<file path="src/rtl/div_pkg.sv">
//------------------------------------------------------------------------------
// Module   : div_pkg
// Purpose  : Shared FSM state encoding and default operand widths for divider_ctrl.
// Revision : 1.0
//------------------------------------------------------------------------------
`default_nettype none

package div_pkg;

    localparam int c_DEVIDENT_LENGTH = 10;
    localparam int c_DIVISOR_LENGTH  = 5;

    typedef enum logic [1:0] {
        IDLE = 2'd0,
        CALC = 2'd1,
        HOLD = 2'd2
    } state_t;

endpackage

`default_nettype wire

</file>
<file path="src/rtl/divider_ctrl_div.sv">
//------------------------------------------------------------------------------
// Module   : divider_ctrl_div
// Purpose  : Combinational unsigned restoring divider (quotient and remainder).
// Revision : 1.0
//------------------------------------------------------------------------------
`default_nettype none

module divider_ctrl_div
    import div_pkg::*;
#(
    parameter int DEVIDENT_LENGTH = c_DEVIDENT_LENGTH,
    parameter int DIVISOR_LENGTH  = c_DIVISOR_LENGTH
) (
    input  logic [DEVIDENT_LENGTH-1:0] i_dividend,
    input  logic [DIVISOR_LENGTH-1:0]  i_divisor,
    output logic [DEVIDENT_LENGTH-1:0] o_quotient,
    output logic [DIVISOR_LENGTH-1:0]  o_remainder
);

    // One guard bit above the divisor width holds the shifted partial remainder.
    logic [DIVISOR_LENGTH:0]    w_part;
    logic [DEVIDENT_LENGTH-1:0] w_quot;

    always_comb begin
        w_part = '0;
        w_quot = '0;
        for (int i = DEVIDENT_LENGTH - 1; i >= 0; i--) begin
            w_part = {w_part[DIVISOR_LENGTH-1:0], i_dividend[i]};
            if (w_part >= {1'b0, i_divisor}) begin
                w_part    = w_part - {1'b0, i_divisor};
                w_quot[i] = 1'b1;
            end
        end
    end

    assign o_quotient  = w_quot;
    assign o_remainder = w_part[DIVISOR_LENGTH-1:0];

endmodule

`default_nettype wire

</file>
<file path="src/rtl/divider_ctrl.sv">
//------------------------------------------------------------------------------
// Module   : divider_ctrl
// Purpose  : Valid/ready wrapper around a combinational divider (IDLE/CALC/HOLD).
//            Define DIV_ZERO_CHECK_EN to flag and override divide-by-zero results.
// Revision : 1.0
//------------------------------------------------------------------------------
`default_nettype none

module divider_ctrl
    import div_pkg::*;
#(
    parameter int DEVIDENT_LENGTH = c_DEVIDENT_LENGTH,
    parameter int DIVISOR_LENGTH  = c_DIVISOR_LENGTH
) (
    input  logic                       CLK,
    input  logic                       RST,
    input  logic                       In_Valid,
    output logic                       In_Ready,
    input  logic [DEVIDENT_LENGTH-1:0] OperA,
    input  logic [DIVISOR_LENGTH-1:0]  OperD,
    output logic                       Out_Valid,
    input  logic                       Out_Ready,
    output logic [DEVIDENT_LENGTH-1:0] Quotient,
    output logic [DIVISOR_LENGTH-1:0]  Remainder,
    output logic                       Div_By_Zero
);

    state_t                     r_state;
    state_t                     w_state_nxt;
    logic [DEVIDENT_LENGTH-1:0] r_opa;
    logic [DIVISOR_LENGTH-1:0]  r_opd;
    logic [DEVIDENT_LENGTH-1:0] r_quot;
    logic [DIVISOR_LENGTH-1:0]  r_rem;
    logic [DEVIDENT_LENGTH-1:0] w_div_q;
    logic [DIVISOR_LENGTH-1:0]  w_div_r;
    logic [DEVIDENT_LENGTH-1:0] w_quot_sel;
    logic [DIVISOR_LENGTH-1:0]  w_rem_sel;

    divider_ctrl_div #(
        .DEVIDENT_LENGTH (DEVIDENT_LENGTH),
        .DIVISOR_LENGTH  (DIVISOR_LENGTH)
    ) u_div (
        .i_dividend  (r_opa),
        .i_divisor   (r_opd),
        .o_quotient  (w_div_q),
        .o_remainder (w_div_r)
    );

    always_ff @(posedge CLK) begin
        if (!RST) begin
            r_state <= IDLE;
        end else begin
            r_state <= w_state_nxt;
        end
    end

    always_comb begin
        w_state_nxt = r_state;
        In_Ready    = 1'b0;
        Out_Valid   = 1'b0;
        case (r_state)
            IDLE: begin
                In_Ready = 1'b1;
                if (In_Valid) begin
                    w_state_nxt = CALC;
                end
            end
            CALC: begin
                w_state_nxt = HOLD;
            end
            HOLD: begin
                Out_Valid = 1'b1;
                if (Out_Ready) begin
                    w_state_nxt = IDLE;
                end
            end
            default: begin
                w_state_nxt = IDLE;
            end
        endcase
    end

`ifdef DIV_ZERO_CHECK_EN
    logic w_dbz;
    logic r_dbz;

    // A zero divisor bypasses the divider: saturated quotient, low dividend bits as remainder.
    assign w_dbz      = (r_opd == '0);
    assign w_quot_sel = w_dbz ? '1 : w_div_q;
    assign w_rem_sel  = w_dbz ? r_opa[DIVISOR_LENGTH-1:0] : w_div_r;

    always_ff @(posedge CLK) begin
        if (!RST) begin
            r_dbz <= 1'b0;
        end else if (r_state == CALC) begin
            r_dbz <= w_dbz;
        end
    end

    assign Div_By_Zero = r_dbz;
`else
    assign w_quot_sel  = w_div_q;
    assign w_rem_sel   = w_div_r;
    assign Div_By_Zero = 1'b0;
`endif

    always_ff @(posedge CLK) begin
        if (!RST) begin
            r_opa  <= '0;
            r_opd  <= '0;
            r_quot <= '0;
            r_rem  <= '0;
        end else begin
            if (r_state == IDLE && In_Valid) begin
                r_opa <= OperA;
                r_opd <= OperD;
            end
            if (r_state == CALC) begin
                r_quot <= w_quot_sel;
                r_rem  <= w_rem_sel;
            end
        end
    end

    assign Quotient  = r_quot;
    assign Remainder = r_rem;

endmodule

`default_nettype wire

</file>
<file path="config.mk">
export PLATFORM = ihp-sg13g2
export DESIGN_NAME = divider_ctrl
export DESIGN_NICKNAME = d
export VERILOG_FILES = /design/src/rtl/div_pkg.sv /design/src/rtl/divider_ctrl_div.sv /design/src/rtl/divider_ctrl.sv
export SDC_FILE = /design/constraint.sdc
export NUM_CORES = 1
export LEC_CHECK = 0
export BUFFER_PORTS_ARGS = -buffer_cell sg13g2_buf_1
export CORE_MARGIN = 24
export CORE_UTILIZATION = 65
export DETAILED_ROUTE_END_ITERATION = 6
export PLACE_DENSITY = 0.81
export SETUP_SLACK_MARGIN = 0.3
export SLEW_MARGIN = 20
export SYNTH_ARGS = -nofsm -noshare
export SYNTH_HDL_FRONTEND = slang
export SYNTH_SLANG_ARGS = --single-unit
</file>
<file path="constraint.sdc">
create_clock -name CLK -period 14.1 [get_ports CLK]
set_input_delay 2.82 -clock CLK [delete_from_list [all_inputs] [get_ports CLK]]
set_output_delay 2.82 -clock CLK [all_outputs]
set_load 0.02 [all_outputs]
</file>
==> results of run 1 <==
routing by layer:
layer | vias to the layer above | global-route usage, %
Metal5 | - | 0
Metal3 | 403 | 16.05
Metal2 | 2982 | 25.77
Metal4 | 9 | 0.4225
Metal1 | 3080 | -
sequential cells by signal (all words and copies together) (netlist names):
name	flops
r_opa	10
r_opd	5
Remainder	5
r_state	2
Quotient	10
worst min-delay path, stage by stage (launching register included):
cell and delay (ns):
dfrbpq_1 0.18, nand2_1 0.03, a21oi_1 0.05
final cells by class:
cell class,count,area [µm²]
Multi-Input combinational cell,696,6906
Fill cell,782,4581
Sequential cell,32,1568
Timing Repair Buffer,96,696.7
Tie cell,33,239.5
Clock buffer,9,130.6
Inverter,20,108.9
synth_stat cells, types with 4 or more instances:
cell and number:
nand2_1 97, nor2_1 97, a21oi_1 83, nand3_1 58, o21ai_1 50, a221oi_1 42
nor3_1 39, buf_2 35, dfrbpq_1 32, buf_1 27, a21o_1 25, buf_4 25
and2_1 22, xnor2_1 22, inv_1 20, and3_1 18, a22oi_1 17, nor4_1 15
nand2b_1 14, or2_1 13, mux2_1 12, nand3b_1 12, nand4_1 11, or3_1 11
or4_1 8, and4_1 7, buf_8 6, nor2b_1 6, a21oi_2 4, nand2_2 4
power by group:
part           total, mW  internal (mW)  switching (mW)
Combinational      0.289          0.101           0.187
Clock             0.0446         0.0233          0.0211
Sequential         0.136          0.132         0.00397
final timing paths:
kind                             startpoint      endpoint  slack, ns  depth (start not counted)
worst max register to register     r_opd[2]  Remainder[0]       6.31                         34
worst max-delay path               r_opd[2]  Remainder[0]       6.31                         34
worst min register to register  Quotient[8]   Quotient[8]       0.30                          2
worst min-delay path            Quotient[8]   Quotient[8]       0.30                          2
cells by family (layout without fill, tap and decap cells):
| logic type | Yosys count | count (layout) | synth area share [%] |
|---|---|---|---|
| other cells | 2 | 33 | 0.1510 |
| simple gates | 437 | 437 | 40.92 |
| buf+inv | 113 | 125 | 11.72 |
| compound gates | 222 | 222 | 24.87 |
| xor+xnor | 25 | 25 | 3.775 |
| flops | 32 | 32 | 16.31 |
| mux | 12 | 12 | 2.265 |
per-stage QoR:
step                area [µm²]  hold slack, ns  instances  utilization, %
finish                    9649          0.3035        886           67.81
global route              9649          0.3223        886           67.81
CTS                       9649          0.3058        886           67.81
detailed placement        9518          0.2937        877           66.89
global placement          9518          0.2835        877           66.89
floorplan                 9839          0.3111        874               -
==> run_results.csv, run 1 <==
group,metric,value,unit
power,leakagePower,318.6,nW
cts,ctsHoldBuffers,0,
layout,diodes,0,
synth,avgSynthCellArea,11.41,µm²
layout,drive_above_1_share,2.596,%
cts,cts_buffers,9,
grt,grt_pass1_wl,35990,µm
worst_setup_path,slowest_delay,0.44,ns
grt,track_usage,10.28,%
timing,drv_fanout,0,
timing,fmax,128.4,MHz
cts,cts_tree,"done",
cts,clk_pin_slew,0.04,ns
routing,route.top_layer_used,"Metal5",
power,p_per_area,48.61,nW/µm²
cts,ctsHtreeMaxLevel,3,
worst_setup_path,crit_path_frequent_cell,"a221oi_1",
grt,grt_pass1_vias,5932,
die,chipWidth,169.6,µm
timing,min_period,7.788,ns
synth,syn-cell-area,9615,µm²
routing,ant_nets,0,
grt,antenna_found_initial,0,
routing,wirelength,22010,µm
cts,cts_root_buf,"buf_4",
job,cap_violations,0,
placed_design,place_ws,6.585,ns
worst_setup_path,critPathLaunchType,"register",
layout,area_delta_synth_final,0.3586,%
worst_setup_path,crit_required,14.19,ns
routing,dr_wl_metal3,10070,µm
timing,layout_setup_ws,6.312,ns
timing,rsz0062_at_grt,"false",
routing,route.metal4.wl,1832,µm
status,status,"complete, no violations",
timing,final-setup-viol-count,0,
routing,routedLengthmetal2,10050,µm
timing,slew_headroom,80.89,%
worst_setup_path,crit_path_end_kind,"register",
cts,clk_latency,0.22,ns
die,num_rows,31,
die,ios,37,
placed_design,hpwl,17960,µm
die,dieArea,28770,µm²
synth,ys_seq_area_share,16.31,%
routing,wl_per_cell,24.84,µm
routing,drt_iter0_drc,493,
power,irDropWorstVdd,0.0008858,V
layout,layout_common_cells,"nor2_1 (97), nand2_1 (97), buf_1 (96), a21oi_1 (83), nand3_1 (58)",
die,initial_utilization,67.56,%
placed_design,port_buffers,35,
timing,slew_viol_final,0,
cts,clock_path_buffers,2,
cts,cts_resized,0,
cts,postCtsSetupBuffers,0,
synth,synth_seq_cells,32,
synth,yosysTopAreaCellShare,16.31,%
layout,final_nets,907,
timing,worstMarginPinSlew,0.4792,ns
die,die_y,169.6,µm
die,tap-cell-count,0,
routing,vias,6474,
die,coreArea,14230,µm²
timing,setup_tns,0,ns
grt,grt_max_degree,9,
routing,dr.pass1.iters,5,
synth,synthCells,843,
worst_setup_path,crit_type,"reg -> reg",
synth,yosys.area.top_type,"dfrbpq_1",
worst_setup_path,worstPathMaxFanout,8,
synth,synthTopCellsByArea,"dfrbpq_1 (16%), a21oi_1 (7.8%), nand2_1 (7.3%)",
routing,post-route-drc-count,0,
synth,ys.flop_type,"dfrbpq_1",
placed_design,gp_congestion,0.5421,
worst_setup_path,worstPathArrival,7.88,ns
worst_setup_path,crit_path_top_delay_cell,"a221oi_1",
power,p_total,469.0,µW
hold_path,hold_class,"reg -> reg",
routing,via_per_inst,7.307,
cts,clock-sinks,32,
grt,grt_overflow_total,0,
worst_setup_path,crit_family,"compound AO/OA/AOI/OAI gates",
timing,fin_skew,0.006813,ns
timing,hold_viol,0,
synth,yosysWarnings,1,
worst_setup_path,critical_path_buf_inv_count,1,
synth,synth.distinct_cells,37,
timing,fin_crit_sh,55.24,%
Note: power is estimated with default switching activity, not from simulation.
==> run 2, diff against run 1 <==
--- a/config.mk
+++ b/config.mk
@@ -7,9 +7,9 @@
 export LEC_CHECK = 0
 export BUFFER_PORTS_ARGS = -buffer_cell sg13g2_buf_1
 export CORE_MARGIN = 24
-export CORE_UTILIZATION = 65
+export CORE_UTILIZATION = 58
 export DETAILED_ROUTE_END_ITERATION = 6
-export PLACE_DENSITY = 0.81
+export PLACE_DENSITY = 0.76
 export SETUP_SLACK_MARGIN = 0.3
 export SLEW_MARGIN = 20
 export SYNTH_ARGS = -nofsm -noshare
==> constraint.sdc (replaced) <==
create_clock -name CLK -period 6.7 [get_ports CLK]
set_input_delay 1.34 -clock CLK [delete_from_list [all_inputs] [get_ports CLK]]
set_output_delay 1.34 -clock CLK [all_outputs]
set_load 0.02 [all_outputs]
==> run_results.csv, run 2 (synthesized netlist as in run 1, its figures left out) <==
group,metric,value,unit
routing,wl_per_cell,25.52,µm
worst_setup_path,rrSetupSlack,0.11,ns
routing,wirelength,25900,µm
timing,slew_headroom,83.68,%
job,cap_violations,0,
layout,fillCellCount,841,
routing,vias,7236,
power,irDropWorstVdd,0.001540,V
timing,setup_tns,0,ns
placed_design,place_inst,884,
cts,clk_pin_slew,0.04,ns
cts,cts_tree,"done",
grt,grt_pass1_wl,37090,µm
cts,clk_latency,0.22,ns
cts,clock_path_buffers,2,
timing,fin_skew,0.007428,ns
power,p_sw,499.8,µW
die,num_rows,33,
power,p_total,1.116,mW
status,status,"complete, no violations",
layout,layout_common_cells,"buf_1 (196), nand2_1 (96), nor2_1 (91), a21oi_1 (75), nand3_1 (58)",
timing,min_period,6.592,ns
timing,fmax,151.7,MHz
timing,fin_crit_sh,98.39,%
placed_design,port_buffers,35,
power,swShare,44.78,%
timing,rsz0062_at_grt,"true",
layout,layout_commonest_cell,"buf_1",
power,p_comb_share,66.0,%
routing,via_per_inst,7.129,
hold_path,hold_class,"reg -> reg",
die,initial_utilization,59.92,%
hold_path,hold_depth,2,
worst_setup_path,r2r-end,"Remainder[0]",
layout,area_delta_synth_final,13.40,%
worst_setup_path,crit_path_end_kind,"register",
timing,worstMarginPinSlew,0.4091,ns
die,die_y,176.8,µm
hold_path,holdCritStartpoint,"Quotient[8]",
cts,clock-sinks,32,
hold_path,hold_path_end,"Quotient[8]",
worst_setup_path,r2r_cells,51,
placed_design,hpwl,18210,µm
placed_design,gp_congestion,0.5570,
die,tap-cell-count,0,
grt,track_usage,9.819,%
cts,ctsHtreeMaxLevel,3,
timing,drv_fanout,0,
die,ios,37,
routing,ant_nets,0,
grt,grt_max_degree,9,
worst_setup_path,worstPathMaxFanout,8,
grt,grt_pass1_vias,6278,
worst_setup_path,crit_path_top_delay_cell,"a221oi_1",
grt,antenna_found_initial,0,
worst_setup_path,critPathLaunchType,"register",
layout,drive_above_1_share,9.163,%
timing,hold_viol,0,
cts,cts_root_buf,"buf_4",
die,chipWidth,176.8,µm
power,power.internal,616.0,µW
worst_setup_path,crit_path_frequent_cell,"buf_1",
layout,final_nets,1036,
timing,final-setup-viol-count,0,
cts,ctsHoldBuffers,0,
routing,dr.pass1.iters,5,
worst_setup_path,critPathLaunch,"r_opd[0]",
cts,cts_buffers,9,
die,coreArea,16050,µm²
worst_setup_path,crit_type,"reg -> reg",
routing,drt_iter0_drc,789,
worst_setup_path,worstPathArrival,6.68,ns
routing,post-route-drc-count,0,
power,p_per_area,102.4,nW/µm²
timing,slew_viol_final,0,
power,clockPowerShare,8.3,%
worst_setup_path,crit_required,6.79,ns
layout,diodes,0,
die,dieArea,31240,µm²
layout,layoutNonFillerInstCount,1015,
worst_setup_path,slowest_delay,0.26,ns
worst_setup_path,timing.rr.start,"r_opd[0]",
layout,multi_input_area,7089,µm²
power,p_seq_share,25.7,%
layout,regArea,1579,µm²
grt,grt_overflow_total,0,
power,leakagePower,372.1,nW
timing,holdWs,0.2967,ns
run 2: cell types whose count changed in the layout (fill, tap and decap cells not counted), sizes merged:
cell / delta
buf: +129
run 2: repair_timing:
action	CTS	global route
setup buffers	27	95
pin swaps	17	68
setup endpoints to repair	6	6
endpoints found under the hold margin	0	0
resized for setup	2	58
run 2: worst max-delay path by stage:
stage                        end  slack, ns
floorplan           Remainder[1]       0.97
detailed placement  Remainder[1]      -0.32
global placement    Remainder[0]      -0.01
finish              Remainder[0]       0.11
global route        Remainder[2]      -0.28
CTS                 Remainder[1]       0.30
run 2: worst max-delay path, delay by kind of cell, from the launching register on:
kind	cells	cell delay [ns]
AO/OA/AOI/OAI	16	2.38
buffers and inverters	20	1.94
flip-flops	1	0.22
AND/OR/NAND/NOR	15	1.97
run 2: power groups by stage:
stage,registers (mW),logic [mW],clock network [mW]
2_1_floorplan,0.289,0.512,0
6_report,0.287,0.737,0.0925
3_3_place_gp,0.288,0.575,0
3_5_place_dp,0.288,0.596,0
4_1_cts,0.286,0.617,0.0924
5_1_grt,0.288,0.796,0.102
run 2: stage by stage:
step	util (%)	instance area [µm²]	setup WS, ns
5_1_grt	67.94	10900	-0.2805
6_report	67.94	10900	0.1081
3_5_place_dp	59.63	9569	-0.3230
2_1_floorplan	-	9839	0.9737
4_1_cts	61.87	9928	0.3023
3_3_place_gp	59.63	9569	-0.01379
run 2: per-layer routing:
metal | routed length [µm] | global-route usage, %
Metal5 | 86 | 0
Metal2 | 11490 | 24.34
Metal4 | 3614 | 0.8383
Metal3 | 10710 | 15.20
run 2: cell type report:
| cell class | count | area share (%) |
|---|---|---|
| clock buffers | 9 | 1.198 |
| inverters | 20 | 1.015 |
| multi-input cells | 696 | 65.02 |
| flip-flops and latches | 32 | 14.48 |
| tie cells | 33 | 2.197 |
| repair buffers | 225 | 16.09 |
==> run 3, diff against run 2 <==
--- a/config.mk
+++ b/config.mk
@@ -6,6 +6,7 @@
 export NUM_CORES = 1
 export LEC_CHECK = 0
 export BUFFER_PORTS_ARGS = -buffer_cell sg13g2_buf_1
+export CORE_ASPECT_RATIO = 2
 export CORE_MARGIN = 24
 export CORE_UTILIZATION = 58
 export DETAILED_ROUTE_END_ITERATION = 6
==> run_results.csv, run 3 (synthesized netlist as in run 1, its figures left out) <==
group,metric,value,unit
status,status,"complete, no violations",
worst_setup_path,crit_type,"reg -> reg",
routing,drt_iter0_drc,966,
layout,layout_common_cells,"buf_1 (173), nand2_1 (95), nor2_1 (90), a21oi_1 (77), nand3_1 (58)",
die,die_y,230.1,µm
die,tap-cell-count,0,
die,num_rows,47,
die,ios,37,
placed_design,gp_congestion,0.5402,
cts,cts_buffers,9,
routing,dr.pass1.iters,5,
grt,grt_pass1_vias,5786,
layout,diodes,0,
timing,rsz0062_at_grt,"true",
power,p_per_area,106.9,nW/µm²
timing,slew_viol_final,0,
grt,grt_max_degree,9,
cts,ctsHtreeMaxLevel,3,
worst_setup_path,path_depth,43,
timing,worstMarginPinSlew,0.3921,ns
layout,layoutNonFillerInstCount,995,
timing,setup_tns,0,ns
cts,clock_path_buffers,2,
grt,antenna_found_initial,0,
worst_setup_path,critical_path_buf_inv_count,10,
worst_setup_path,r2r_cells,43,
routing,vias,7171,
timing,hold_viol,0,
timing,fmax,158.1,MHz
timing,slew_headroom,84.36,%
timing,fin_skew,0.004659,ns
placed_design,place_ws,-0.2298,ns
die,initial_utilization,59.65,%
routing,ant_nets,0,
timing,drv_fanout,0,
placed_design,hpwl,19400,µm
power,irDropWorstVdd,0.002487,V
grt,grt_pass1_wl,37140,µm
job,cap_violations,0,
cts,clk_pin_slew,0.03,ns
layout,regArea,1577,µm²
worst_setup_path,critPathLaunchType,"register",
layout,fillCellCount,874,
cts,clock-sinks,32,
cts,cts_root_buf,"buf_8",
timing,fin_crit_sh,94.39,%
power,leakagePower,382.5,nW
grt,grt_overflow_total,0,
cts,cts_tree,"done",
die,coreArea,16120,µm²
worst_setup_path,worstPathMaxFanout,6,
worst_setup_path,crit_path_end_kind,"register",
die,chipWidth,139.0,µm
layout,drive_above_1_share,9.146,%
placed_design,place_inst,880,
layout,stdcell_area,10750,µm²
placed_design,port_buffers,35,
routing,wl_per_cell,25.30,µm
worst_setup_path,crit_family,"compound AO/OA/AOI/OAI gates",
grt,track_usage,10.06,%
placed_design,place_area,9542,µm²
worst_setup_path,worstPathArrival,6.37,ns
hold_path,hold_class,"reg -> reg",
layout,layout_commonest_cell,"buf_1",
routing,wirelength,25180,µm
worst_setup_path,crit_path_frequent_cell,"a221oi_1",
routing,via_per_inst,7.207,
timing,final-setup-viol-count,0,
worst_setup_path,crit_required,6.75,ns
die,dieArea,31990,µm²
worst_setup_path,crit_path_top_delay_cell,"a221oi_1",
cts,ctsHoldBuffers,0,
worst_setup_path,slowest_delay,0.26,ns
routing,post-route-drc-count,0,
layout,area_delta_synth_final,11.78,%
layout,final_nets,1016,
layout,multi_input_area,7027,µm²
timing,layout_setup_ws,0.3759,ns
timing,holdWs,0.3023,ns
timing,min_period,6.324,ns
cts,clk_latency,0.17,ns
hold_path,hold_depth,2,
## run 3: where the power goes
| part | total (mW) | switching (mW) | internal, mW |
|---|---|---|---|
| Sequential | 0.287 | 0.00875 | 0.279 |
| Clock | 0.151 | 0.0526 | 0.0982 |
| Combinational | 0.711 | 0.432 | 0.279 |
## run 3: cell type report
cell class,instances,share of cell area [%]
Clock buffer,9,1.975
Multi-Input combinational cell,696,65.39
Tie cell,33,2.229
Inverter,20,1.030
Timing Repair Buffer,205,14.71
Sequential cell,32,14.67
## run 3: layer usage
metal	wire (µm)	global-route usage, %	up-vias
Metal1	-	-	3302
Metal2	12110	29.98	3221
Metal3	8542	11.01	640
Metal4	4500	2.087	8
Metal5	25	0	-
## run 3: worst register-to-register path, delay by kind of cell (launching register included)
family,cells,stage delay (ns)
buffers and inverters,10,1.17
AOI/OAI and AO/OA,18,2.88
xor gates and xnor gates,1,0.18
DFF,1,0.21
and+or+nand+nor,14,1.77
## run 3: path summary, 6_finish.rpt
path / from / to / slack, ns
setup reg to reg: r_opd[0] / Remainder[1] / 0.38
hold / removal: Quotient[9] / Quotient[9] / 0.30
setup / recovery: r_opd[0] / Remainder[1] / 0.38
hold reg to reg: Quotient[9] / Quotient[9] / 0.30
## run 3: timing repair
| item | in CTS | in global routing |
|---|---|---|
| pin swaps | 18 | 72 |
| setup buffers | 26 | 80 |
| gates resized for setup | 1 | 46 |
| endpoints found under the setup margin | 6 | 6 |
## run 3: stage by stage
| stage | utilization [%] | total power [mW] |
|---|---|---|
| after global routing | 66.68 | 1.225 |
| after CTS | 61.83 | 1.064 |
| final | 66.68 | 1.149 |
| after global placement | 59.20 | 0.8669 |
| after floorplan | - | 0.8012 |
| after detailed placement | 59.20 | 0.8815 |
